This run uses the ASAP7 PDK with modified .lib files. The gates' delay, capacitance and power values were changed, so the results differ from those of the original ASAP7. The other PDK files (.lef, .gds, wire RC) are unchanged.

## src/rtl/jk_bank_ctrl_pkg.sv

```systemverilog
// Purpose: shared types for the JK bank controller (opcodes, FSM states, JK actions).
// Latency: n/a (types and constants only).
// Backpressure: n/a.
package jk_ctrl_pkg;

    // Command opcodes as carried on cmd_op.
    typedef enum logic [2:0] {
        OP_HOLD   = 3'd0,
        OP_CLEAR  = 3'd1,
        OP_SET    = 3'd2,
        OP_LOAD   = 3'd3,
        OP_TOGGLE = 3'd4,
        OP_UP     = 3'd5,
        OP_DOWN   = 3'd6,
        OP_RSVD   = 3'd7
    } op_e;

    // Controller FSM states.
    typedef enum logic [1:0] {
        ST_IDLE = 2'd0,
        ST_EXEC = 2'd1,
        ST_RUN  = 2'd2,
        ST_DONE = 2'd3
    } state_e;

    // Per-cell JK action encoding, packed as {j, k}.
    localparam logic [1:0] HOLD = 2'b00;
    localparam logic [1:0] RST  = 2'b01;
    localparam logic [1:0] SET  = 2'b10;
    localparam logic [1:0] TGL  = 2'b11;

endpackage

```

## src/rtl/jk_bank_ctrl_if.sv

```systemverilog
// Purpose: command channel into jk_bank_ctrl (valid/ready + op, data, step count).
// Latency: n/a (wiring only).
// Backpressure: cmd_ready from the slave; a command transfers when cmd_valid && cmd_ready.
// Ports: master drives cmd_valid/cmd_op/cmd_data/cmd_len, slave drives cmd_ready.
interface jk_bank_ctrl_if #(
    parameter int WIDTH = 8,
    parameter int CNT_W = 8
);
    logic             cmd_valid;
    logic             cmd_ready;
    logic [2:0]       cmd_op;
    logic [WIDTH-1:0] cmd_data;
    logic [CNT_W-1:0] cmd_len;

    modport master (
        output cmd_valid,
        output cmd_op,
        output cmd_data,
        output cmd_len,
        input  cmd_ready
    );

    modport slave (
        input  cmd_valid,
        input  cmd_op,
        input  cmd_data,
        input  cmd_len,
        output cmd_ready
    );
endinterface

```

## src/rtl/jk_bank_ctrl_cell.sv

```systemverilog
// Purpose: single JK flip-flop cell (00 hold, 01 reset, 10 set, 11 toggle).
// Latency: q updates on the rising edge following j/k.
// Backpressure: none.
// Ports: clk, reset (sync, active-high, q->0), j, k, q.
module jk_cell (
    input  logic clk,
    input  logic reset,
    input  logic j,
    input  logic k,
    output logic q
);
    always_ff @(posedge clk) begin
        if (reset) begin
            q <= 1'b0;
        end else begin
            case ({j, k})
                2'b01:   q <= 1'b0;
                2'b10:   q <= 1'b1;
                2'b11:   q <= ~q;
                default: q <= q;
            endcase
        end
    end
endmodule

```

## src/rtl/jk_bank_ctrl.sv

```systemverilog
// Purpose: command-driven sequencer for a bank of WIDTH JK cells (clear/set/load/toggle/hold/count).
// Latency: single-step op updates q one edge after accept, done the cycle after; count of L steps ends at accept+L.
// Backpressure: cmd_ready only in IDLE; commands offered while busy wait at the source, nothing is buffered.
// Ports: clk, reset (sync, active-high), cmd (slave command channel), q (bank state), busy, done (1-cycle pulse).
module jk_bank_ctrl
    import jk_ctrl_pkg::*;
#(
    parameter int WIDTH = 8,
    parameter int CNT_W = 8
) (
    input  logic             clk,
    input  logic             reset,
    jk_bank_ctrl_if.slave    cmd,
    output logic [WIDTH-1:0] q,
    output logic             busy,
    output logic             done
);

    state_e           state_q, state_d;
    op_e              op_q, op_d;
    logic [WIDTH-1:0] data_q, data_d;
    logic [CNT_W-1:0] cnt_q, cnt_d;

    logic [WIDTH-1:0] j, k;
    logic [WIDTH-1:0] tgl_up, tgl_dn;
    logic             accept;
    op_e              cmd_op;

    assign cmd_op        = op_e'(cmd.cmd_op);
    assign cmd.cmd_ready = (state_q == ST_IDLE);
    assign accept        = cmd.cmd_valid && cmd.cmd_ready;
    assign busy          = (state_q == ST_EXEC) || (state_q == ST_RUN);
    assign done          = (state_q == ST_DONE);

    // Bit i toggles when every lower bit is 1 (up) or every lower bit is 0 (down);
    // bit 0 has an empty lower range and so always toggles.
    always_comb begin
        logic all_one;
        logic all_zero;
        all_one  = 1'b1;
        all_zero = 1'b1;
        tgl_up   = '0;
        tgl_dn   = '0;
        for (int i = 0; i < WIDTH; i++) begin
            tgl_up[i] = all_one;
            tgl_dn[i] = all_zero;
            all_one   = all_one & q[i];
            all_zero  = all_zero & ~q[i];
        end
    end

    // Next state, latched command fields and per-cell JK actions.
    always_comb begin
        logic [1:0] act;
        state_d = state_q;
        op_d    = op_q;
        data_d  = data_q;
        cnt_d   = cnt_q;
        j       = '0;
        k       = '0;
        act     = HOLD;

        case (state_q)
            ST_IDLE: begin
                if (accept) begin
                    op_d   = cmd_op;
                    data_d = cmd.cmd_data;
                    cnt_d  = cmd.cmd_len;
                    if (cmd_op == OP_UP || cmd_op == OP_DOWN) begin
                        // A zero-length count completes without touching q.
                        state_d = (cmd.cmd_len == '0) ? ST_DONE : ST_RUN;
                    end else begin
                        state_d = ST_EXEC;
                    end
                end
            end

            ST_EXEC: begin
                for (int i = 0; i < WIDTH; i++) begin
                    case (op_q)
                        OP_CLEAR:  act = RST;
                        OP_SET:    act = SET;
                        OP_LOAD:   act = data_q[i] ? SET : RST;
                        OP_TOGGLE: act = data_q[i] ? TGL : HOLD;
                        default:   act = HOLD;  // HOLD and the reserved opcode
                    endcase
                    j[i] = act[1];
                    k[i] = act[0];
                end
                state_d = ST_DONE;
            end

            ST_RUN: begin
                for (int i = 0; i < WIDTH; i++) begin
                    if (op_q == OP_UP) begin
                        act = tgl_up[i] ? TGL : HOLD;
                    end else begin
                        act = tgl_dn[i] ? TGL : HOLD;
                    end
                    j[i] = act[1];
                    k[i] = act[0];
                end
                cnt_d = cnt_q - CNT_W'(1);
                // cnt_q == 1 means this cycle performs the last step.
                if (cnt_q == CNT_W'(1)) begin
                    state_d = ST_DONE;
                end
            end

            ST_DONE: begin
                state_d = ST_IDLE;
            end

            default: begin
                state_d = ST_IDLE;
            end
        endcase
    end

    always_ff @(posedge clk) begin
        if (reset) begin
            state_q <= ST_IDLE;
            op_q    <= OP_HOLD;
            data_q  <= '0;
            cnt_q   <= '0;
        end else begin
            state_q <= state_d;
            op_q    <= op_d;
            data_q  <= data_d;
            cnt_q   <= cnt_d;
        end
    end

    for (genvar g = 0; g < WIDTH; g++) begin : g_cell
        jk_cell u_cell (
            .clk   (clk),
            .reset (reset),
            .j     (j[g]),
            .k     (k[g]),
            .q     (q[g])
        );
    end

endmodule

```

## src/flat_wrapper.sv

```systemverilog
// flat-port wrapper written by rule: the top's interface ports become plain ports
module jk_bank_ctrl_flat import jk_ctrl_pkg::*;
#(
    parameter int WIDTH = 8,
    parameter int CNT_W = 8
)
  (clk, reset, q, busy, done, cmd_cmd_valid, cmd_cmd_op, cmd_cmd_data, cmd_cmd_len, cmd_cmd_ready);
  jk_bank_ctrl_if #(.WIDTH(WIDTH), .CNT_W(CNT_W)) cmd_i ();
  input  logic clk;
  input  logic reset;
  output logic [WIDTH-1:0] q;
  output logic busy;
  output logic done;
  input wire logic [$bits(cmd_i.cmd_valid)-1:0] cmd_cmd_valid;
  input wire logic [$bits(cmd_i.cmd_op)-1:0] cmd_cmd_op;
  input wire logic [$bits(cmd_i.cmd_data)-1:0] cmd_cmd_data;
  input wire logic [$bits(cmd_i.cmd_len)-1:0] cmd_cmd_len;
  output wire logic [$bits(cmd_i.cmd_ready)-1:0] cmd_cmd_ready;
  assign cmd_i.cmd_valid = cmd_cmd_valid;
  assign cmd_i.cmd_op = cmd_cmd_op;
  assign cmd_i.cmd_data = cmd_cmd_data;
  assign cmd_i.cmd_len = cmd_cmd_len;
  assign cmd_cmd_ready = cmd_i.cmd_ready;
  jk_bank_ctrl #(.WIDTH(WIDTH), .CNT_W(CNT_W)) u_core (.clk(clk), .reset(reset), .cmd(cmd_i), .q(q), .busy(busy), .done(done));
endmodule
```

## config.mk

```make
export PLATFORM = asap7
export DESIGN_NAME = jk_bank_ctrl_flat
export DESIGN_NICKNAME = d
export VERILOG_FILES = /design/src/rtl/jk_bank_ctrl_pkg.sv /design/src/rtl/jk_bank_ctrl_if.sv /design/src/rtl/jk_bank_ctrl_cell.sv /design/src/rtl/jk_bank_ctrl.sv /design/src/flat_wrapper.sv
export SDC_FILE = /design/constraint.sdc
export NUM_CORES = 1
export LEC_CHECK = 0
export BUFFER_PORTS_ARGS = -buffer_cell BUFx2_ASAP7_75t_R
export CORE_ASPECT_RATIO = 0.9
export CORE_UTILIZATION = 53
export CORNER = TC
export DETAILED_ROUTE_END_ITERATION = 7
export PLACE_DENSITY_LB_ADDON = 0.2
export SLEW_MARGIN = 5
export SYNTH_ARGS = -nofsm -noshare
export SYNTH_HDL_FRONTEND = slang
export SYNTH_SLANG_ARGS = --single-unit
export TC_NLDM_LIB_FILES = /design/modified/asap7sc7p5t_AO_RVT_TT_nldm_211120.lib /design/modified/asap7sc7p5t_INVBUF_RVT_TT_nldm_220122.lib /design/modified/asap7sc7p5t_OA_RVT_TT_nldm_211120.lib /design/modified/asap7sc7p5t_SIMPLE_RVT_TT_nldm_211120.lib /design/modified/asap7sc7p5t_SEQ_RVT_TT_nldm_220123.lib
```

## constraint.sdc

```tcl
# times in ps, capacitances in fF
create_clock -name clk -period 220 [get_ports clk]
set_clock_uncertainty 10 [all_clocks]
set_input_delay 11 -clock clk [delete_from_list [all_inputs] [get_ports clk]]
set_output_delay 11 -clock clk [all_outputs]
set_load 1 [all_outputs]
```

## asap7_excerpts/config.mk

```make
# From asap7/config.mk (excerpt)
# The design's config.mk overrides what is set with ?=.
export DONT_USE_CELLS          = *x1p*_ASAP7* *xp*_ASAP7*
export DONT_USE_CELLS          += SDF* ICG*
export PLACE_DENSITY ?= 0.60
export MIN_ROUTING_LAYER       ?= M2
export MIN_CLK_ROUTING_LAYER   ?= M4
export MAX_ROUTING_LAYER       ?= M7
```

## asap7_excerpts/tech.lef

```lef
# From asap7/lef/asap7_tech_1x_201209.lef (excerpt)
LAYER M2
  TYPE ROUTING ;
  DIRECTION HORIZONTAL ;
  WIDTH 0.018 ;
  PITCH 0.045 0.036 ;
END M2
LAYER M3
  TYPE ROUTING ;
  DIRECTION VERTICAL ;
  PITCH 0.036 ;
  WIDTH 0.018 ;
END M3
LAYER M4
  TYPE ROUTING ;
  DIRECTION HORIZONTAL ;
  PITCH 0.048 ;
  WIDTH 0.024 ;
END M4
LAYER M5
  TYPE ROUTING ;
  DIRECTION VERTICAL ;
  PITCH 0.048 ;
  WIDTH 0.024 ;
END M5
LAYER M6
  TYPE ROUTING ;
  DIRECTION HORIZONTAL ;
  PITCH 0.064 ;
  WIDTH 0.032 ;
END M6
LAYER M7
  TYPE ROUTING ;
  DIRECTION VERTICAL ;
  PITCH 0.064 ;
  WIDTH 0.032 ;
  TYPE ROUTING ;
  DIRECTION VERTICAL ;
END M7
# From asap7/lef/asap7sc7p5t_28_R_1x_220121a.lef (excerpt)
SITE asap7sc7p5t
  CLASS CORE ;
  SIZE 0.054 BY 0.270 ;
END asap7sc7p5t
```

## asap7_excerpts/setRC.tcl

```tcl
# From asap7/setRC.tcl (excerpt)
# Resistance in kohm and capacitance in fF, per um of wire. Final timing uses extracted values instead.
set_layer_rc -layer M2 -resistance 4.62311E-02 -capacitance 1.84542E-01
set_layer_rc -layer M3 -resistance 3.63251E-02 -capacitance 1.53955E-01
set_layer_rc -layer M4 -resistance 2.03083E-02 -capacitance 1.89434E-01
set_layer_rc -layer M5 -resistance 1.93005E-02 -capacitance 1.71593E-01
set_layer_rc -layer M6 -resistance 1.18619E-02 -capacitance 1.76146E-01
set_layer_rc -layer M7 -resistance 1.25311E-02 -capacitance 1.47030E-01
set_wire_rc -signal -resistance 3.23151E-02 -capacitance 1.73323E-01
set_wire_rc -clock -resistance 5.13971E-02 -capacitance 1.44549E-01
```

## asap7_excerpts/modified/cells.lib

```liberty
/* Modified .lib (not the original ASAP7 values) */
/* An excerpt, not the whole library; the values are the modified ones that the flow read. It holds,
   for a selection of cell families, the type with the most instances after synthesis of the first
   run. It also covers part of the worst setup path after synthesis of the first run. Delay tables
   are given for some arcs of that path, cut to the rows and columns near its slews and loads. Where
   several tables fit an arc's edges, the slowest sets its delay; tables that set no delay on this
   path are left out. The other tables are samples, cut to their first index points. Units and
   nominal conditions, the same in each file, are given once. Other cells, attributes and tables are
   omitted. */
/* /design/modified/asap7sc7p5t_AO_RVT_TT_nldm_211120.lib (modified) */
library (asap7sc7p5t_AO_RVT_TT_nldm_211120) {
  delay_model : table_lookup;
  capacitive_load_unit (1,ff);
  leakage_power_unit : "1pW";
  time_unit : "1ps";
  voltage_unit : "1V";
  nom_voltage : 0.7;
  lu_table_template (delay_template_7x7_x1) {
    variable_1 : input_net_transition;
    variable_2 : total_output_net_capacitance;
  }
  cell (AO21x1_ASAP7_75t_R) {
    area : 0.08748;
    leakage_power () {
      value : 112.84;
    }
    pin (Y) {
      direction : output;
      function : "(A1 * A2) + (B)";
      timing () {
        related_pin : "A1";
        timing_sense : positive_unate;
        timing_type : combinational;
        cell_rise (delay_template_7x7_x1) {
          index_1 ("5, 10");
          index_2 ("0.72, 1.44, 2.88");
          values ( \
            "10.0971, 12.0789, 15.68", \
            "10.768, 12.7489, 16.3467" \
          );
        }
      }
    }
    pin (A1) {
      direction : input;
      capacitance : 0.583826;
      rise_capacitance : 0.583826;
      fall_capacitance : 0.574853;
    }
    pin (A2) {
      direction : input;
      capacitance : 0.598521;
      rise_capacitance : 0.598521;
      fall_capacitance : 0.59809;
    }
    pin (B) {
      direction : input;
      capacitance : 0.599274;
      rise_capacitance : 0.592735;
      fall_capacitance : 0.599274;
    }
  }
}
/* /design/modified/asap7sc7p5t_INVBUF_RVT_TT_nldm_220122.lib (modified) */
library (asap7sc7p5t_INVBUF_RVT_TT_nldm_211120) {
  lu_table_template (delay_template_7x7_x1) {
    variable_1 : input_net_transition;
    variable_2 : total_output_net_capacitance;
  }
  power_lut_template (power_template_7x7_x1) {
    variable_1 : input_transition_time;
    variable_2 : total_output_net_capacitance;
  }
  cell (BUFx2_ASAP7_75t_R) {
    area : 0.0729;
    leakage_power () {
      value : 88.6769;
    }
    pin (Y) {
      direction : output;
      function : "A";
      internal_power () {
        related_pin : "A";
        rise_power (power_template_7x7_x1) {
          index_1 ("5, 10");
          index_2 ("1.44, 2.88, 5.76");
          values ( \
            "0.33542, 0.351461, 0.365945", \
            "0.328386, 0.343094, 0.359497" \
          );
        }
      }
    }
    pin (A) {
      direction : input;
      capacitance : 0.42208;
      rise_capacitance : 0.42208;
      fall_capacitance : 0.422042;
    }
  }
  cell (BUFx6f_ASAP7_75t_R) {
    area : 0.1458;
    pin (Y) {
      direction : output;
      function : "A";
      timing () {
        related_pin : "A";
        timing_sense : positive_unate;
        timing_type : combinational;
        cell_rise (delay_template_7x7_x1) {
          index_1 ("5, 10, 20, 40");
          index_2 ("2.88, 5.76, 11.52");
          values ( \
            "13.8076, 16.0838, 20.0811", \
            "15.4347, 17.7062, 21.7093", \
            "18.542, 20.8043, 24.7907", \
            "23.2277, 25.5593, 29.5895" \
          );
        }
      }
    }
    pin (A) {
      direction : input;
      capacitance : 0.950267;
      rise_capacitance : 0.949335;
      fall_capacitance : 0.950267;
    }
  }
  cell (INVx1_ASAP7_75t_R) {
    area : 0.04374;
    leakage_power () {
      value : 42.9734;
    }
    pin (Y) {
      direction : output;
      function : "!A";
    }
    pin (A) {
      direction : input;
      capacitance : 0.632327;
      rise_capacitance : 0.632327;
      fall_capacitance : 0.63204;
    }
  }
  cell (INVx4_ASAP7_75t_R) {
    area : 0.08748;
    pin (Y) {
      direction : output;
      function : "!A";
      timing () {
        related_pin : "A";
        timing_sense : negative_unate;
        timing_type : combinational;
        cell_fall (delay_template_7x7_x1) {
          index_1 ("10, 20, 40");
          index_2 ("2.88, 5.76");
          values ( \
            "3.9926, 5.36073", \
            "5.23121, 7.05299", \
            "6.8513, 9.3987" \
          );
        }
      }
    }
    pin (A) {
      direction : input;
      capacitance : 2.38318;
      rise_capacitance : 2.38282;
      fall_capacitance : 2.38318;
    }
  }
}
/* /design/modified/asap7sc7p5t_OA_RVT_TT_nldm_211120.lib (modified) */
library (asap7sc7p5t_OA_RVT_TT_nldm_211120) {
  lu_table_template (delay_template_7x7_x1) {
    variable_1 : input_net_transition;
    variable_2 : total_output_net_capacitance;
  }
  cell (OA211x2_ASAP7_75t_R) {
    area : 0.11664;
    leakage_power () {
      value : 98.2365;
    }
    pin (Y) {
      direction : output;
      function : "(A1 * B * C) + (A2 * B * C)";
    }
    pin (A1) {
      direction : input;
      capacitance : 0.346545;
      rise_capacitance : 0.343017;
      fall_capacitance : 0.346545;
    }
    pin (A2) {
      direction : input;
      capacitance : 0.367005;
      rise_capacitance : 0.366822;
      fall_capacitance : 0.367005;
    }
    pin (B) {
      direction : input;
      capacitance : 0.279607;
      rise_capacitance : 0.279607;
      fall_capacitance : 0.27516;
    }
    pin (C) {
      direction : input;
      capacitance : 0.287162;
      rise_capacitance : 0.287162;
      fall_capacitance : 0.281058;
    }
  }
  cell (OA22x2_ASAP7_75t_R) {
    area : 0.1458;
    pin (Y) {
      direction : output;
      function : "(A1 * B1) + (A1 * B2) + (A2 * B1) + (A2 * B2)";
      timing () {
        related_pin : "A2";
        timing_sense : positive_unate;
        timing_type : combinational;
        when : "(!A1 * B1 * !B2)";
        cell_fall (delay_template_7x7_x1) {
          index_1 ("5, 10, 20");
          index_2 ("1.44, 2.88");
          values ( \
            "24.4586, 28.0711", \
            "25.7702, 29.3823", \
            "28.9324, 32.5331" \
          );
        }
      }
    }
    pin (A1) {
      direction : input;
      capacitance : 0.388537;
      rise_capacitance : 0.38381;
      fall_capacitance : 0.388537;
    }
    pin (A2) {
      direction : input;
      capacitance : 0.415963;
      rise_capacitance : 0.415963;
      fall_capacitance : 0.415547;
    }
    pin (B1) {
      direction : input;
      capacitance : 0.355108;
      rise_capacitance : 0.355051;
      fall_capacitance : 0.355108;
    }
    pin (B2) {
      direction : input;
      capacitance : 0.393808;
      rise_capacitance : 0.393808;
      fall_capacitance : 0.388981;
    }
  }
}
/* /design/modified/asap7sc7p5t_SIMPLE_RVT_TT_nldm_211120.lib (modified) */
library (asap7sc7p5t_SIMPLE_RVT_TT_nldm_211120) {
  lu_table_template (delay_template_7x7_x1) {
    variable_1 : input_net_transition;
    variable_2 : total_output_net_capacitance;
  }
  power_lut_template (power_template_7x7_x1) {
    variable_1 : input_transition_time;
    variable_2 : total_output_net_capacitance;
  }
  cell (AND3x1_ASAP7_75t_R) {
    area : 0.08748;
    leakage_power () {
      value : 70.532;
    }
    pin (Y) {
      direction : output;
      function : "(A * B * C)";
      timing () {
        related_pin : "A";
        timing_sense : positive_unate;
        timing_type : combinational;
        cell_rise (delay_template_7x7_x1) {
          index_1 ("5, 10, 20");
          index_2 ("0.72, 1.44");
          values ( \
            "11.8277, 13.8702", \
            "12.5275, 14.5955", \
            "14.0752, 16.0837" \
          );
        }
      }
    }
    pin (A) {
      direction : input;
      capacitance : 0.57796;
      rise_capacitance : 0.57732;
      fall_capacitance : 0.57796;
    }
    pin (B) {
      direction : input;
      capacitance : 0.541955;
      rise_capacitance : 0.541955;
      fall_capacitance : 0.530279;
    }
    pin (C) {
      direction : input;
      capacitance : 0.541244;
      rise_capacitance : 0.541244;
      fall_capacitance : 0.528491;
    }
  }
  cell (NAND2x1_ASAP7_75t_R) {
    area : 0.08748;
    leakage_power () {
      value : 52.0042;
    }
    pin (Y) {
      direction : output;
      function : "(!A) + (!B)";
      timing () {
        related_pin : "A";
        timing_sense : negative_unate;
        timing_type : combinational;
        cell_rise (delay_template_7x7_x1) {
          index_1 ("5, 10, 20");
          index_2 ("0.72, 1.44");
          values ( \
            "9.02808, 11.6069", \
            "10.5205, 13.184", \
            "13.7031, 16.3164" \
          );
        }
      }
      internal_power () {
        related_pin : "B";
        rise_power (power_template_7x7_x1) {
          index_1 ("5, 10");
          index_2 ("0.72, 1.44, 2.88");
          values ( \
            "0.35095, 0.36491, 0.376218", \
            "0.337143, 0.348081, 0.360733" \
          );
        }
      }
    }
    pin (A) {
      direction : input;
      capacitance : 0.861459;
      rise_capacitance : 0.861459;
      fall_capacitance : 0.829955;
    }
    pin (B) {
      direction : input;
      capacitance : 0.861588;
      rise_capacitance : 0.860293;
      fall_capacitance : 0.861588;
    }
  }
  cell (NOR2x1_ASAP7_75t_R) {
    area : 0.08748;
    leakage_power () {
      value : 44.3139;
    }
    pin (Y) {
      direction : output;
      function : "(!A * !B)";
      timing () {
        related_pin : "A";
        timing_sense : negative_unate;
        timing_type : combinational;
        cell_rise (delay_template_7x7_x1) {
          index_1 ("5, 10");
          index_2 ("0.72, 1.44, 2.88");
          values ( \
            "5.69764, 7.42002, 10.8131", \
            "6.6207, 8.35668, 11.7674" \
          );
        }
      }
    }
    pin (A) {
      direction : input;
      capacitance : 0.791074;
      rise_capacitance : 0.761357;
      fall_capacitance : 0.791074;
    }
    pin (B) {
      direction : input;
      capacitance : 0.803572;
      rise_capacitance : 0.803572;
      fall_capacitance : 0.801621;
    }
  }
  cell (OR3x1_ASAP7_75t_R) {
    area : 0.08748;
    leakage_power () {
      value : 62.2355;
    }
    pin (Y) {
      direction : output;
      function : "(A) + (B) + (C)";
      timing () {
        related_pin : "B";
        timing_sense : positive_unate;
        timing_type : combinational;
        cell_fall (delay_template_7x7_x1) {
          index_1 ("5, 10, 20");
          index_2 ("0.72, 1.44");
          values ( \
            "22.2185, 25.1337", \
            "23.1422, 26.0465", \
            "25.0825, 27.9881" \
          );
        }
      }
    }
    pin (A) {
      direction : input;
      capacitance : 0.579679;
      rise_capacitance : 0.579679;
      fall_capacitance : 0.577624;
    }
    pin (B) {
      direction : input;
      capacitance : 0.542001;
      rise_capacitance : 0.530908;
      fall_capacitance : 0.542001;
    }
    pin (C) {
      direction : input;
      capacitance : 0.542281;
      rise_capacitance : 0.530154;
      fall_capacitance : 0.542281;
    }
  }
  cell (XNOR2x2_ASAP7_75t_R) {
    area : 0.16038;
    leakage_power () {
      value : 186.864;
    }
    pin (Y) {
      direction : output;
      function : "(A * B) + (!A * !B)";
      timing () {
        related_pin : "A";
        timing_sense : positive_unate;
        timing_type : combinational;
        when : "B";
        cell_rise (delay_template_7x7_x1) {
          index_1 ("5, 10");
          index_2 ("1.44, 2.88");
          values ( \
            "21.8972, 25.5927", \
            "23.0518, 26.7467" \
          );
        }
      }
    }
    pin (A) {
      direction : input;
      capacitance : 1.02129;
      rise_capacitance : 1.01681;
      fall_capacitance : 1.02129;
    }
    pin (B) {
      direction : input;
      capacitance : 0.987365;
      rise_capacitance : 0.987365;
      fall_capacitance : 0.877559;
    }
  }
}
/* /design/modified/asap7sc7p5t_SEQ_RVT_TT_nldm_220123.lib (modified) */
library (asap7sc7p5t_SEQ_RVT_TT_nldm_220123) {
  lu_table_template (delay_template_7x7) {
    variable_1 : input_net_transition;
    variable_2 : total_output_net_capacitance;
  }
  power_lut_template (passive_power_template_7x1) {
    variable_1 : input_transition_time;
  }
  cell (DFFHQNx1_ASAP7_75t_R) {
    area : 0.2916;
    leakage_power () {
      value : 174.6;
    }
    pin (QN) {
      direction : output;
      function : "IQN";
      timing () {
        related_pin : "CLK";
        timing_sense : non_unate;
        timing_type : rising_edge;
        cell_rise (delay_template_7x7) {
          index_1 ("5, 10");
          index_2 ("0.72, 1.44");
          values ( \
            "43.6036, 48.1354", \
            "45.2085, 49.7454" \
          );
        }
      }
    }
    pin (CLK) {
      direction : input;
      capacitance : 0.375041;
      rise_capacitance : 0.374829;
      fall_capacitance : 0.375041;
      internal_power () {
        when : "(!D * !QN)";
        fall_power (passive_power_template_7x1) {
          index_1 ("5, 10, 20");
          values ( \
            "0.849279, 0.844199, 0.835469" \
          );
        }
      }
    }
    pin (D) {
      direction : input;
      capacitance : 0.441469;
      rise_capacitance : 0.441469;
      fall_capacitance : 0.439008;
    }
    ff (IQN,IQNN) {
      clocked_on : "CLK";
      next_state : "!D";
    }
  }
}
```

Results with the modified .lib:
; ---- After elaboration in Yosys (flattened, before gate mapping)
; Cells that the tools add are included.
[word_totals]
reg_bits = 29
latchBits = 0
ram_bits = 0
mem_bits_ro = 0
in_bits = 22
memories = 0
[classes]
n_addsub = 1
n_mul = 0
n_div = 0
order_cmp = 0
n_eq_ne = 37
shift = 0
muxes = 62
bitwise_logic = 20
n_reduce_logical = 17
[op_table]
columns = operator, count
row1 = two-way mux 2 bit, 40
row2 = case mux 2 bit (4 select lines), 9
row3 = case mux 8 bit (2 select lines), 3
row4 = equality test 2 bit (second input constant), 18
row5 = case mux 1 bit (3 select lines), 8
row6 = nonzero test 3 bit, 8
row7 = equality test 2 x 1 -> 1 bit (second input constant), 9
row8 = AND 1 bit, 12
row9 = equality test 3 bit (second input constant), 4
row10 = equality test 8 x 1 -> 1 bit (second input constant), 1
row11 = zero test 8 bit, 1
row12 = two-way mux 8 bit, 1
row13 = inverter 1 bit, 8
row14 = subtractor 8 x 1 -> 8 bit (second input constant), 1
row15 = equality test 3 x 2 -> 1 bit (second input constant), 2
row16 = AND reduction 2 bit, 3
row17 = inequality test 2 bit (second input constant), 2
row18 = equality test 3 x 1 -> 1 bit (second input constant), 1
row19 = zero test 2 bit, 1
row20 = logical OR 1 bit, 2
row21 = nonzero test 2 bit, 1
row22 = logical AND 1 bit, 1
row23 = two-way mux 1 bit, 1

; ---- Logic depth before layout (Yosys ltp)
; Gate-level depths: netlist of the first run.
[logic_depth]
depth_word = 12
ltp_mapped = 8
ltp_nobuf = 6

; ---- Cells and area by module
; A second synthesis of the first run with hierarchy kept.
[unflattened]
cells_unflattened = 273
area_unflattened_um2 = 31.099
[modules_own_cells]
columns = mod, n_inst, cells_each, area_per_inst_um2
row1 = jk_bank_ctrl, 1, 233, 26.084
row2 = jk_cell, 8, 5, 0.627

; ---- Least setup slack after synthesis of the first run
; No wires, ideal clock.
[synth_path]
path_kind = register to register
from = register u_core.op_q[1]
to = register u_core.g_cell[1].u_cell.q
setup_ps = 4.4
arrival_ps = 208.1
slack_ps = -2.5
stages_incl_launch_ff = 9
path_buffers = 3
cell_sequence = DFFHQNx1 -> BUFx6f -> INVx4 -> OR3x1 -> BUFx6f -> OA22x2 -> OA21x2 -> OA211x2 -> BUFx6f
[synth_via]
elab_chain_len = 5
elab_cells_between_ends = 14
cone_classes = eq/ne: 8 / mux: 5 / reduce/logical: 1
[synth_rtl]
columns = element, line_no
row1 = from (decl), jk_bank_ctrl.sv:20  ; op_e op_q, op_d;
row2 = from (signal assigned), jk_bank_ctrl.sv:128  ; op_q <= op_d;
row3 = "equality test 3 bit, or another cell as far along", jk_bank_ctrl.sv:80  ; case (op_q)
row4 = case mux 2 bit (4 select lines) / two-way mux 2 bit (equally long branches), "jk_bank_ctrl.sv:80, jk_bank_ctrl.sv:95"
row5 = case mux 8 bit (2 select lines), jk_bank_ctrl.sv:63  ; case (state_q)
row6 = equality test 2 bit / equality test 2 x 1 -> 1 bit (equally long branches), jk_bank_ctrl_cell.sv:16  ; case ({j, k})
row7 = case mux 1 bit (3 select lines) / nonzero test 3 bit (equally long branches), -
row8 = to (signal assigned), jk_bank_ctrl_cell.sv:19  ; 2'b11: q <= ~q;
row9 = to (signal assigned), jk_bank_ctrl_cell.sv:20  ; default: q <= q;
row10 = to (decl), jk_bank_ctrl_cell.sv:10  ; output logic q
; Several ways; a longest one is shown, not always the timed one.
; A chain may end at the register's enable or synchronous reset.

; ---- Worst setup path in the final report of the first run
[layout_path]
from = register u_core.op_q[1]
to = register u_core.g_cell[3].u_cell.q
[layout_via]
elab_chain_len = 5
elab_cells_between_ends = 14
cone_classes = eq/ne: 8 / mux: 5 / reduce/logical: 1
[layout_rtl]
columns = element, line_no
row1 = "equality test 3 bit, or another cell as far along", jk_bank_ctrl.sv:80
row2 = case mux 2 bit (4 select lines) / two-way mux 2 bit (equally long branches), "jk_bank_ctrl.sv:80, jk_bank_ctrl.sv:95"
row3 = case mux 8 bit (2 select lines), jk_bank_ctrl.sv:63
row4 = equality test 2 bit / equality test 2 x 1 -> 1 bit (equally long branches), jk_bank_ctrl_cell.sv:16
row5 = case mux 1 bit (3 select lines) / nonzero test 3 bit (equally long branches), -
row6 = to (signal assigned), jk_bank_ctrl_cell.sv:19
row7 = to (signal assigned), jk_bank_ctrl_cell.sv:20
row8 = to (decl), jk_bank_ctrl_cell.sv:10
; Several ways; a longest one is shown, not always the timed one.

; ---- The excerpt's cells in the synthesized netlist of the first run
[synth_cell_usage]
columns = lib_cell, count, area_um2
row1 = BUFx2, 33, 2.406
row2 = DFFHQNx1, 29, 8.456
row3 = NAND2x1, 29, 2.537
row4 = INVx1, 26, 1.137
row5 = OA211x2, 20, 2.333
row6 = AO21x1, 17, 1.487
row7 = NOR2x1, 14, 1.225
row8 = OR3x1, 11, 0.962
row9 = AND3x1, 10, 0.875
row10 = BUFx6f, 6, 0.875
row11 = OA22x2, 3, 0.437
row12 = XNOR2x2, 1, 0.160
row13 = INVx4, 1, 0.087
row14 = other types (25), 77, 9.448
row15 = all cells, 277, 32.426

; ---- Cell delays on the worst setup path before layout of the first run
; No wires, ideal clock.
[synth_path_start]
path_kind = register to register
launch_clock_arrival_ps = 0.0
[synth_arcs]
columns = lib_cell, arc, edges, input_slew_ps, fanout, load_fF, arc_delay_ps
row1 = DFFHQNx1, CLK -> QN, rise -> rise, 0.0, 1, 0.95, 43.4
row2 = BUFx6f, A -> Y, rise -> rise, 18.7, 6, 5.18, 19.9
row3 = INVx4, A -> Y, rise -> fall, 11.3, 7, 4.26, 4.8
row4 = OR3x1, B -> Y, fall -> fall, 5.4, 1, 0.95, 23.2
row5 = BUFx6f, A -> Y, fall -> fall, 11.0, 9, 6.12, 19.3
row6 = OA22x2, A2 -> Y, fall -> fall, 11.0, 1, 0.39, 23.4
row7 = OA21x2, A1 -> Y, fall -> fall, 8.5, 1, 0.28, 21.7
row8 = OA211x2, C -> Y, fall -> fall, 7.4, 1, 0.95, 36.0
row9 = BUFx6f, A -> Y, fall -> fall, 13.8, 1, 0.44, 16.1
[synth_capture]
arrival_ps = 208.1
t_required_ps = 205.6
slack_ps = -2.5

Results with the modified .lib:
==> results.json, run 1 <==
{
  "power.sequential.fraction_pct": 38.9,
  "result_of_the_run": "finished, final reports clean",
  "postSynthAreaPerCell_sq_um": 0.117,
  "power_per_cell_area_nw_per_um2": 23300,
  "criticalPathCategory": "register to register",
  "number_of_nets_still_failing_antenna_checks_after_routing": 0,
  "cap_violations": 0,
  "drcViolationCount": 0,
  "rr_startpoint": "u_core.op_q[1]",
  "wire_per_inst_microns": 1.73,
  "busiest_layer": "M2",
  "final_period_minus_worst_setup_slack_ps": 214,
  "cts.sink_count": 29,
  "rsz0062_at_grt": "false",
  "final-setup-viol-count": 0,
  "worst_tran_pin_value_ps": 57.5,
  "htreeDepth": 2,
  "hold_path_end": "u_core.cnt_q[6]",
  "yosysWarningCount": 1,
  "grt_overflow": 0,
  "io_pins": 33,
  "cts.path.max_buffers": 2,
  "synth.distinct_cells": 38,
  "global_route.usage.m4_pct": 3.05,
  "synth_nets": 299,
  "cts_tree": "built",
  "holdPathStages": 5,
  "wl_microns": 654,
  "layout-area-overhead-vs-synth_pct": 15.6,
  "global_route.usage.total_pct": 8.83,
  "power.switching_fraction_pct": 27.1,
  "globalRoutem3Util_pct": 16.3,
  "ff2ff_path_depth": 5,
  "drive_above_1_share_pct": 43.7,
  "drt_first_iter_violations": 45,
  "dieWidth_microns": 10.2,
  "timing.fmax_mhz": 4670,
  "worst_path_max_stage_delay_ps": 63,
  "netlist_instances": 277,
  "worst_ep_required_time_ps": 243,
  "worst_endpoint_data_arrival_time_ps": 237,
  "timing.critical_path.max_delay_family": "flip-flops",
  "power.share.clock_pct": 13.6,
  "path_max_fanout": 14,
  "clk_latency_ps": 44,
  "initial_standard_cell_utilization_of_the_core_pct": 54.2,
  "critPathLaunchType": "register",
  "drt-pass1-iter-count": 4,
  "count_of_inserted_antenna_diode_cells": 0,
  "worstReg2RegEnd": "u_core.g_cell[3].u_cell.q",
  "drv_slew": 0,
  "total_leakage_power_nw": 21.5,
  "sequential_cell_area_fraction_in_the_yosys_report_pct": 26.1,
  "floorplan.die_area_sq_um": 96.5,
  "io_buffer_count": 32,
  "grt_first_pass_wirelength_mm": 1.08,
  "timing.slew.headroom_pct": 82.0,
  "setup_tns_ps": 0,
  "internal-power_mw": 0.636,
  "final_layout_net_count": 346,
  "vias_per_cell": 7.13,
  "worstPathBufferInverterCount": 1,
  "power.switching_mw": 0.236,
  "sort_of_element_at_the_end_of_the_critical_path": "register",
  "final_cycle_utilization_of_the_critical_path_pct": 97.3,
  "grt_max_degree": 22,
  "worst_hold_slack_ps": 2.21,
  "cts_made_buffers": 5,
  "first_global_vias": 2428,
  "pwr-share-comb_pct": 47.5,
  "cp_cell_sequence": "BUFx6f, OR3x2, AO221x1, OA211x2, AOI211x1",
  "route.vias.total": 2701,
  "final_hold_viol_count": 0,
  "post_synth_instance_area_sq_um": 32.4,
  "crit_cells": 5,
  "worst_ir_drop_vdd_mv": 4.30,
  "m2_usage_pct": 21.3,
  "flip_flop_and_latch_count_after_synthesis": 29,
  "clockRootBuffer": "BUFx2_ASAP7_75t_R",
  "ff2ff_setup_slack_ps": 6,
  "rows": 27,
  "min_from": "cmd_cmd_len[6]",
  "core_sq_um": 59.8,
  "floorplan.die.height_microns": 9.42,
  "hold_class": "input pin to register",
  "crit_path_top_delay_cell": "DFFHQNx1_ASAP7_75t_R",
  "globalplace.congestion": 0.558,
  "final.fill_count": 353,
  "dp_hpwl_microns": 481,
  "cts.clk_slew.worst_paths_ps": 25
}
-- worst reg2reg max path, stage delays in order (launching register included) --
cell	delay, ps
DFFHQNx1_ASAP7_75t_R	63
BUFx6f_ASAP7_75t_R	30
OR3x2_ASAP7_75t_R	40
AO221x1_ASAP7_75t_R	19
OA211x2_ASAP7_75t_R	34
AOI211x1_ASAP7_75t_R	8
-- metal layers --
metal  wire (microns)  vias up  share of wire, %
M1                  -     1063                 -
M2                265     1440                41
M3                300      169                46
M4                 67       29                10
M5                 21        0               3.2
M6                  0        0                 0
M7                  0        -                 0
-- synthesized netlist by cell type --
cell	count	area, sq um
AND3x1_ASAP7_75t_R	10	0.875
NOR2x1_ASAP7_75t_R	14	1.22
BUFx6f_ASAP7_75t_R	6	0.875
BUFx4f_ASAP7_75t_R	3	0.350
AO221x1_ASAP7_75t_R	6	0.875
OR5x1_ASAP7_75t_R	3	0.350
NAND2x1_ASAP7_75t_R	29	2.54
XOR2x2_ASAP7_75t_R	1	0.160
OR3x1_ASAP7_75t_R	11	0.962
AOI21x1_ASAP7_75t_R	4	0.467
AOI211x1_ASAP7_75t_R	6	1.05
OR2x2_ASAP7_75t_R	1	0.0875
AO32x1_ASAP7_75t_R	4	0.467
INVx4_ASAP7_75t_R	1	0.0875
AND3x2_ASAP7_75t_R	1	0.102
OA211x2_ASAP7_75t_R	20	2.33
NAND2x2_ASAP7_75t_R	1	0.146
OA31x2_ASAP7_75t_R	1	0.219
AO211x2_ASAP7_75t_R	1	0.233
OR3x2_ASAP7_75t_R	1	0.102
AO33x2_ASAP7_75t_R	1	0.146
INVx1_ASAP7_75t_R	26	1.14
AND5x1_ASAP7_75t_R	2	0.233
AO21x1_ASAP7_75t_R	17	1.49
DFFHQNx1_ASAP7_75t_R	29	8.46
OA21x2_ASAP7_75t_R	9	0.919
AOI22x1_ASAP7_75t_R	1	0.146
OA22x2_ASAP7_75t_R	3	0.437
BUFx3_ASAP7_75t_R	1	0.0875
AOI221x1_ASAP7_75t_R	1	0.204
BUFx2_ASAP7_75t_R	33	2.41
AO22x1_ASAP7_75t_R	2	0.262
AND2x2_ASAP7_75t_R	7	0.612
OR4x1_ASAP7_75t_R	4	0.408
OAI22x1_ASAP7_75t_R	3	0.437
AND4x1_ASAP7_75t_R	9	0.919
XNOR2x2_ASAP7_75t_R	1	0.160
OAI21x1_ASAP7_75t_R	4	0.467
-- cell families after synthesis --
| logic type | Yosys count | share of synthesized area [%] |
|---|---|---|
| and+or+nand+nor | 93 | 26.4 |
| DFF | 29 | 26.1 |
| AOI/OAI and AO/OA | 83 | 31.3 |
| xor gates and xnor gates | 2 | 0.989 |
| buffers and inverters | 70 | 15.2 |
-- registers in the layout, indices dropped and copies added, names as in the netlist --
| name | flops |
|---|---|
| u_core.g_cell.u_cell.q | 8 |
| u_core.state_q | 2 |
| u_core.data_q | 8 |
| u_core.op_q | 3 |
| u_core.cnt_q | 8 |
-- metrics by stage --
stage / worst slack, ps / area, sq um / total power [mW] / cells / util [%]
floorplan: 0.729 / 32.4 / 0.721 / 277 / -
global placement: 8.98 / 34.1 / 0.735 / 335 / 57.0
detailed placement: 7.29 / 34.1 / 0.736 / 335 / 57.0
CTS: 5.60 / 37.2 / 0.868 / 377 / 62.2
global route: 0.418 / 37.5 / 0.896 / 379 / 62.6
finish: 5.98 / 37.5 / 0.873 / 379 / 62.6
-- worst max-delay path by stage --
stage	slack (ps)	end	startpoint
3_3_place_gp	9	u_core.g_cell[3].u_cell.q	u_core.op_q[1]
6_report	6	u_core.g_cell[3].u_cell.q	u_core.op_q[1]
2_1_floorplan	0.7	u_core.g_cell[1].u_cell.q	u_core.op_q[1]
5_1_grt	0.4	u_core.g_cell[6].u_cell.q	u_core.op_q[0]
4_1_cts	6	busy	u_core.state_q[0]
3_5_place_dp	7	u_core.g_cell[3].u_cell.q	u_core.op_q[1]
-- power by group through the flow --
stage | clock (mW) | sequential [mW] | combinational, mW
CTS | 0.119 | 0.338 | 0.410
finish | 0.119 | 0.339 | 0.415
detailed placement | 0 | 0.349 | 0.388
global placement | 0 | 0.349 | 0.386
floorplan | 0 | 0.340 | 0.381
global route | 0.124 | 0.341 | 0.430
-- repair_timing --
action	CTS	global route
endpoints found under the setup margin	1	1
endpoints found under the hold margin	24	2
setup buffers	1	0
hold buffers	33	2
resized for setup	0	2
-- placed cells by master, fill, tap and decap left out, types with 9 or more instances in the layout --
cell and count:
BUFx2_ASAP7_75t_R 73, DFFHQNx1_ASAP7_75t_R 29, NAND2x1_ASAP7_75t_R 27, INVx1_ASAP7_75t_R 26
OA211x2_ASAP7_75t_R 20, AO21x1_ASAP7_75t_R 17, NOR2x1_ASAP7_75t_R 14, BUFx3_ASAP7_75t_R 13
OR3x1_ASAP7_75t_R 11, AND3x1_ASAP7_75t_R 10, AND4x1_ASAP7_75t_R 9, OA21x2_ASAP7_75t_R 9
-- area by class of cell --
class,count,area (sq um),area share (%)
clock buffer,7,0.554,1.48
inverter,27,1.22,3.27
multi-input combinational,178,19.1,51.1
clock inverter,1,0.0583,0.156
tap,54,1.57,4.20
timing repair buffer,83,6.46,17.2
sequential,29,8.46,22.6
(Power assumes the default switching activity.)
==> inputs of run 2 (changes only) <==
SYNTH_HIERARCHICAL = 1   (was default)
SYNTH_MINIMUM_KEEP_SIZE = 0   (was default)
Results with the modified .lib:
==> run 2 against run 1 <==
Utilization increased by 0.54 points. Critical endpoint is now busy. Register-to-register slack improved by 7 ps. Die area decreased by 3.3%. Total power decreased by 15%. Synthesized cell count decreased by 1.4%. Routed wire length decreased by 6.7%. Highest routed layer unchanged. Flip-flop and latch count unchanged. Clock power increased by 6%. Sequential power decreased by 9.7%.
==> results.json, run 2 <==
{
  "post_dp_cell_area_sq_um": 32.5,
  "final.fill_count": 332,
  "critPathLaunchType": "register",
  "postSynthAreaPerCell_sq_um": 0.114,
  "synth.cells.most_frequent": "INVx1_ASAP7_75t_R, AO21x1_ASAP7_75t_R, DFFHQNx1_ASAP7_75t_R",
  "post_cts_resized": 0,
  "final_layout_net_count": 346,
  "count_of_inserted_antenna_diode_cells": 0,
  "cts.sink_count": 29,
  "drt_first_iter_violations": 47,
  "postLayoutCoreUtil_pct": 63.2,
  "io_buffer_count": 32,
  "ff2ff_path_depth": 8,
  "grt_first_pass_wirelength_mm": 1.01,
  "netlist_instances": 273,
  "drv_slew": 0,
  "post_synth_instance_area_sq_um": 31.1,
  "clockRootBuffer": "BUFx2_ASAP7_75t_R",
  "flip_flop_and_latch_count_after_synthesis": 29,
  "drcViolationCount": 0,
  "wl_microns": 610,
  "layout.cells.most_common": "BUFx2_ASAP7_75t_R",
  "path_max_fanout": 16,
  "cap_violations": 0,
  "post-place-ws_ps": 12.7,
  "rsz0062_at_grt": "false",
  "setup_tns_ps": 0,
  "global_route.usage.total_pct": 8.47,
  "dieWidth_microns": 10.1,
  "sequential_cell_area_fraction_in_the_yosys_report_pct": 27.2,
  "cts.clk_slew.worst_paths_ps": 25,
  "synth_nets": 295,
  "route.vias.total": 2446,
  "cell_with_the_most_instances_after_synthesis": "INVx1_ASAP7_75t_R",
  "drt-pass1-iter-count": 4,
  "final_cycle_utilization_of_the_critical_path_pct": 95.8,
  "worstReg2RegEnd": "u_core/g_cell[4].u_cell/q",
  "timing.fmax_mhz": 4750,
  "post_cts.repair.setup_buffers": 0,
  "min_from": "reset",
  "hold_class": "input pin to register",
  "worst_ep_required_time_ps": 199,
  "dp_hpwl_microns": 445,
  "setup_ws_ps": 9.29,
  "first_global_vias": 2295,
  "rows": 26,
  "cts_made_buffers": 5,
  "result_of_the_run": "finished, final reports clean",
  "final-setup-viol-count": 0,
  "initial_standard_cell_utilization_of_the_core_pct": 55.1,
  "power_per_cell_area_nw_per_um2": 20900,
  "globalplace.congestion": 0.515,
  "core_sq_um": 56.5,
  "worst_tran_pin_value_ps": 55.8,
  "top_flip_flop_cell_by_instance_count_after_synthesis": "DFFHQNx1_ASAP7_75t_R",
  "htreeDepth": 2,
  "holdPathStages": 4,
  "post-synth-top-area-cell": "DFFHQNx1_ASAP7_75t_R",
  "total_leakage_power_nw": 22.5,
  "cts_hold_repair.buffers": 33,
  "floorplan.die_area_sq_um": 93.4,
  "hold_path_end": "u_core/g_cell[1].u_cell/q",
  "vias_per_cell": 6.49,
  "number_of_nets_still_failing_antenna_checks_after_routing": 0,
  "rr_startpoint": "u_core/g_cell[0].u_cell/q",
  "criticalPathCategory": "register to output pin",
  "grt_overflow": 0,
  "most-common-layout-cells": "BUFx2_ASAP7_75t_R, INVx1_ASAP7_75t_R, AO21x1_ASAP7_75t_R, DFFHQNx1_ASAP7_75t_R, OA21x2_ASAP7_75t_R",
  "timing.slew.headroom_pct": 82.6,
  "stdcell_area_sq_um": 35.7,
  "yosysTopAreaCellShare_pct": 27.2,
  "async_reset_ff_share_pct": 0,
  "worst_endpoint_data_arrival_time_ps": 190,
  "final_hold_viol_count": 0,
  "cts_tree": "built",
  "cts.path.max_buffers": 2,
  "worst_ir_drop_vdd_mv": 4.84,
  "io_pins": 33,
  "stdcell_count": 377,
  "final_period_minus_worst_setup_slack_ps": 211,
  "yosysWarningCount": 41,
  "place.detailed.instances": 334,
  "synth.distinct_cells": 31,
  "synth_area_leaders": "DFFHQNx1_ASAP7_75t_R, AO21x1_ASAP7_75t_R, INVx1_ASAP7_75t_R",
  "layout-area-overhead-vs-synth_pct": 14.7,
  "biggestRegsByFlops": "u_core/cnt_q (8), u_core/data_q (8), u_core/g_cell.u_cell/q (8)",
  "clk_latency_ps": 45,
  "ff2ff_setup_slack_ps": 13,
  "sort_of_element_at_the_end_of_the_critical_path": "output pin",
  "floorplan.die.height_microns": 9.27,
  "drive_above_1_share_pct": 41.8,
  "grt_max_degree": 20,
  "wire_per_inst_microns": 1.62
}
[run 2: cell count changes after synthesis, sizes merged, moves of 6 or more]
cell   previous run  this run
AO21             17        39
AOI21             4        12
BUF              43        29
INV              27        40
NAND2            30        15
NOR2             14         8
OA21              9        17
OA211            20        12
OAI21             4        12
OR2               1        11
OR3              12         3
[run 2: worst max-delay path by stage]
stage                     slack [ps]                 startpoint                   endpoint  depth (start not counted)
after global placement            16  u_core/g_cell[0].u_cell/q  u_core/g_cell[4].u_cell/q                          8
final                              9          u_core/state_q[1]                       busy                          4
after floorplan                   24  u_core/g_cell[0].u_cell/q  u_core/g_cell[4].u_cell/q                          8
after global routing             0.8          u_core/state_q[1]                       busy                          4
after CTS                          9          u_core/state_q[1]                       busy                          4
after detailed placement          13  u_core/g_cell[0].u_cell/q  u_core/g_cell[4].u_cell/q                          8
[run 2: worst max-delay path, cell delays in order, from the launching register on]
cell and delay, ps:
DFFHQNx1_ASAP7_75t_R 53, BUFx3_ASAP7_75t_R 29, AND2x2_ASAP7_75t_R 25, OR2x2_ASAP7_75t_R 21
BUFx2_ASAP7_75t_R 16
[run 2: layer usage]
metal / wire length [microns] / part of all wire, % / up-vias / track usage [%]
M6: 0 / 0 / 0 / 0
M3: 287 / 47 / 129 / 16.3
M4: 54 / 8.9 / 21 / 3.05
M5: 22 / 3.6 / 0 / 2.97
M1: - / - / 1028 / -
M7: 0 / 0 / - / 0
M2: 244 / 40 / 1268 / 18.9
[run 2: logic make-up (layout without fill, tap and decap cells)]
group	after synthesis	count (layout)	share of synthesized area [%]
buf+inv	69	121	15.3
xor+xnor	2	2	1.03
compound gates	103	103	35.3
flops	29	29	27.2
simple gates	70	70	21.2
[run 2: through the flow]
stage               hold WS [ps]  power [mW]
CTS                        0.617       0.745
finish                      1.42       0.745
detailed placement          23.2       0.611
global placement            22.8       0.609
global route               0.231       0.765
floorplan                  -5.91       0.609
[run 2: final cells by class]
class / count / area, sq um / share of cell area (%)
multi-input combinational: 175 / 17.9 / 50.1
sequential: 29 / 8.46 / 23.7
timing repair buffer: 73 / 5.41 / 15.2
inverter: 40 / 1.75 / 4.90
tap: 52 / 1.52 / 4.25
clock buffer: 7 / 0.598 / 1.68
clock inverter: 1 / 0.0583 / 0.163
[run 2: power breakdown]
group / switching (mW) / internal, mW
sequential: 0.0213 / 0.284
combinational: 0.115 / 0.197
clock: 0.0484 / 0.0779
==> inputs of run 3 (changes only) <==
clock period = 190 ps   (was 220 ps; I/O delays follow)
Results with the modified .lib:
==> run 3 against run 2 <==
The flow now finishes with violations (negative setup slack). Sequential power increased by 15%. Total power grew 25%. Final cell count grew 8.5%. Clock-buffer cell count decreased by 1. Routed wire length grew 6.4%. Critical path depth grew 3. Utilization increased by 6.2 points. Largest power group unchanged.
==> results.json, run 3 (synthesized netlist as in run 2, its figures left out) <==
{
  "final-setup-viol-count": 7,
  "ff2ff_setup_slack_ps": -5,
  "drv_slew": 0,
  "floorplan.die_area_sq_um": 93.4,
  "layout-area-overhead-vs-synth_pct": 26.1,
  "grt_first_pass_wirelength_mm": 1.06,
  "final_hold_viol_count": 0,
  "io_pins": 33,
  "grt_max_degree": 16,
  "layout.cells.most_common": "BUFx2_ASAP7_75t_R",
  "vias_per_cell": 6.47,
  "place.detailed.instances": 352,
  "floorplan.die.height_microns": 9.27,
  "biggestRegsByFlops": "u_core/cnt_q (8), u_core/data_q (8), u_core/g_cell.u_cell/q (8)",
  "drcViolationCount": 0,
  "total_leakage_power_nw": 26.6,
  "grt_overflow": 0,
  "cts_made_buffers": 5,
  "hold_class": "input pin to register",
  "drt_first_iter_violations": 43,
  "worst_ir_drop_vdd_mv": 4.60,
  "count_of_inserted_antenna_diode_cells": 0,
  "dp_hpwl_microns": 468,
  "result_of_the_run": "finished with violations",
  "wire_per_inst_microns": 1.59,
  "htreeDepth": 2,
  "critPathLaunchType": "register",
  "drt-pass1-iter-count": 4,
  "cts_tree": "built",
  "first_global_vias": 2448,
  "sort_of_element_at_the_end_of_the_critical_path": "register",
  "io_buffer_count": 32,
  "violated_checks": "negative setup slack",
  "stdcell_count": 409,
  "globalplace.congestion": 0.519,
  "clockRootBuffer": "BUFx2_ASAP7_75t_R",
  "final_layout_net_count": 378,
  "clk_latency_ps": 45,
  "power_per_cell_area_nw_per_um2": 23700,
  "rows": 26,
  "worst_tran_pin_value_ps": 62.2,
  "drive_above_1_share_pct": 48.2,
  "timing.slew.headroom_pct": 80.5,
  "timing.fmax_mhz": 5130,
  "setup_ws_ps": -5.11,
  "cts.path.max_buffers": 2,
  "postLayoutCoreUtil_pct": 69.4,
  "final_cycle_utilization_of_the_critical_path_pct": 103,
  "cap_violations": 0,
  "most-common-layout-cells": "BUFx2_ASAP7_75t_R, INVx1_ASAP7_75t_R, AO21x1_ASAP7_75t_R, BUFx3_ASAP7_75t_R, DFFHQNx1_ASAP7_75t_R",
  "route.vias.total": 2645,
  "global_route.usage.total_pct": 8.83,
  "criticalPathCategory": "register to register",
  "dieWidth_microns": 10.1,
  "initial_standard_cell_utilization_of_the_core_pct": 55.1,
  "final_period_minus_worst_setup_slack_ps": 195,
  "rsz0062_at_grt": "true",
  "path_max_fanout": 5,
  "worst_ep_required_time_ps": 213,
  "number_of_nets_still_failing_antenna_checks_after_routing": 0,
  "core_sq_um": 56.5,
  "cts.sink_count": 29,
  "cts.clk_slew.worst_paths_ps": 26,
  "worst_endpoint_data_arrival_time_ps": 218,
  "wl_microns": 649
}
[run 3: cell types whose count changed in the layout (fill, tap and decap cells not counted), sizes merged]
| cell | change |
|---|---|
| BUF | +31 |
| INV | +1 |
[run 3: critical path: stages, from the launching register on]
cell and delay [ps]:
DFFHQNx1_ASAP7_75t_R 65, INVx1_ASAP7_75t_R 17, AND4x1_ASAP7_75t_R 22, AND4x1_ASAP7_75t_R 21
OA21x2_ASAP7_75t_R 24, AO21x1_ASAP7_75t_R 10, NAND2x1_ASAP7_75t_R 8, AOI21x1_ASAP7_75t_R 6
[run 3: final timing paths]
check | from | end | cells past startpoint
setup reg to reg | u_core/op_q[2] | u_core/g_cell[6].u_cell/q | 7
setup / recovery | u_core/op_q[2] | u_core/g_cell[6].u_cell/q | 7
hold / removal | cmd_cmd_len[4] | u_core/cnt_q[4] | 6
hold reg to reg | u_core/cnt_q[5] | u_core/cnt_q[5] | 1
[run 3: through the flow]
stage / instance area, sq um / setup TNS (ps) / power (mW) / setup slack, ps / hold slack (ps)
detailed placement: 34.4 / -29.3 / 0.754 / -5.04 / 25.5
global route: 39.2 / -51.6 / 0.952 / -8.42 / 1.46
CTS: 38.5 / -8.31 / 0.908 / -2.54 / 0.595
floorplan: 31.1 / -6.41 / 0.706 / -4.16 / -7.41
global placement: 34.4 / -23.8 / 0.751 / -4.04 / 24.5
finish: 39.2 / -13.8 / 0.927 / -5.11 / 4.06
[run 3: metal layers]
| layer | share of wire, % | GRT usage (%) | up-vias | wire (microns) |
|---|---|---|---|---|
| M7 | 0 | 0 | - | 0 |
| M6 | 0 | 0 | 0 | 0 |
| M5 | 2.6 | 2.47 | 0 | 17 |
| M4 | 11 | 3.67 | 18 | 72 |
| M3 | 47 | 17.0 | 160 | 308 |
| M2 | 39 | 19.8 | 1375 | 250 |
| M1 | - | - | 1092 | - |
[run 3: final cells by class]
type	count	area [sq um]
clock inverters	2	0.117
inverters	40	1.76
flip-flops and latches	29	8.47
fillers	318	17.3
multi-input cells	175	18.2
repair buffers	105	8.73
clock buffers	6	0.437
well taps	52	1.52
[run 3: where the power goes]
part           leakage, nW  internal [mW]  switching [mW]  total (mW)
clock network        0.352         0.0651          0.0574       0.123
logic                 21.3          0.306           0.146       0.452
registers             5.01          0.329          0.0229       0.352
[run 3: timing repair]
action | in CTS | in global routing
hold buffers | 37 | 1
cloned | 0 | 0
setup buffers | 8 | 4
pin swaps | 1 | 10
resized for setup | 7 | 10
setup endpoints to repair | 9 | 15
endpoints found under the hold margin | 29 | 1
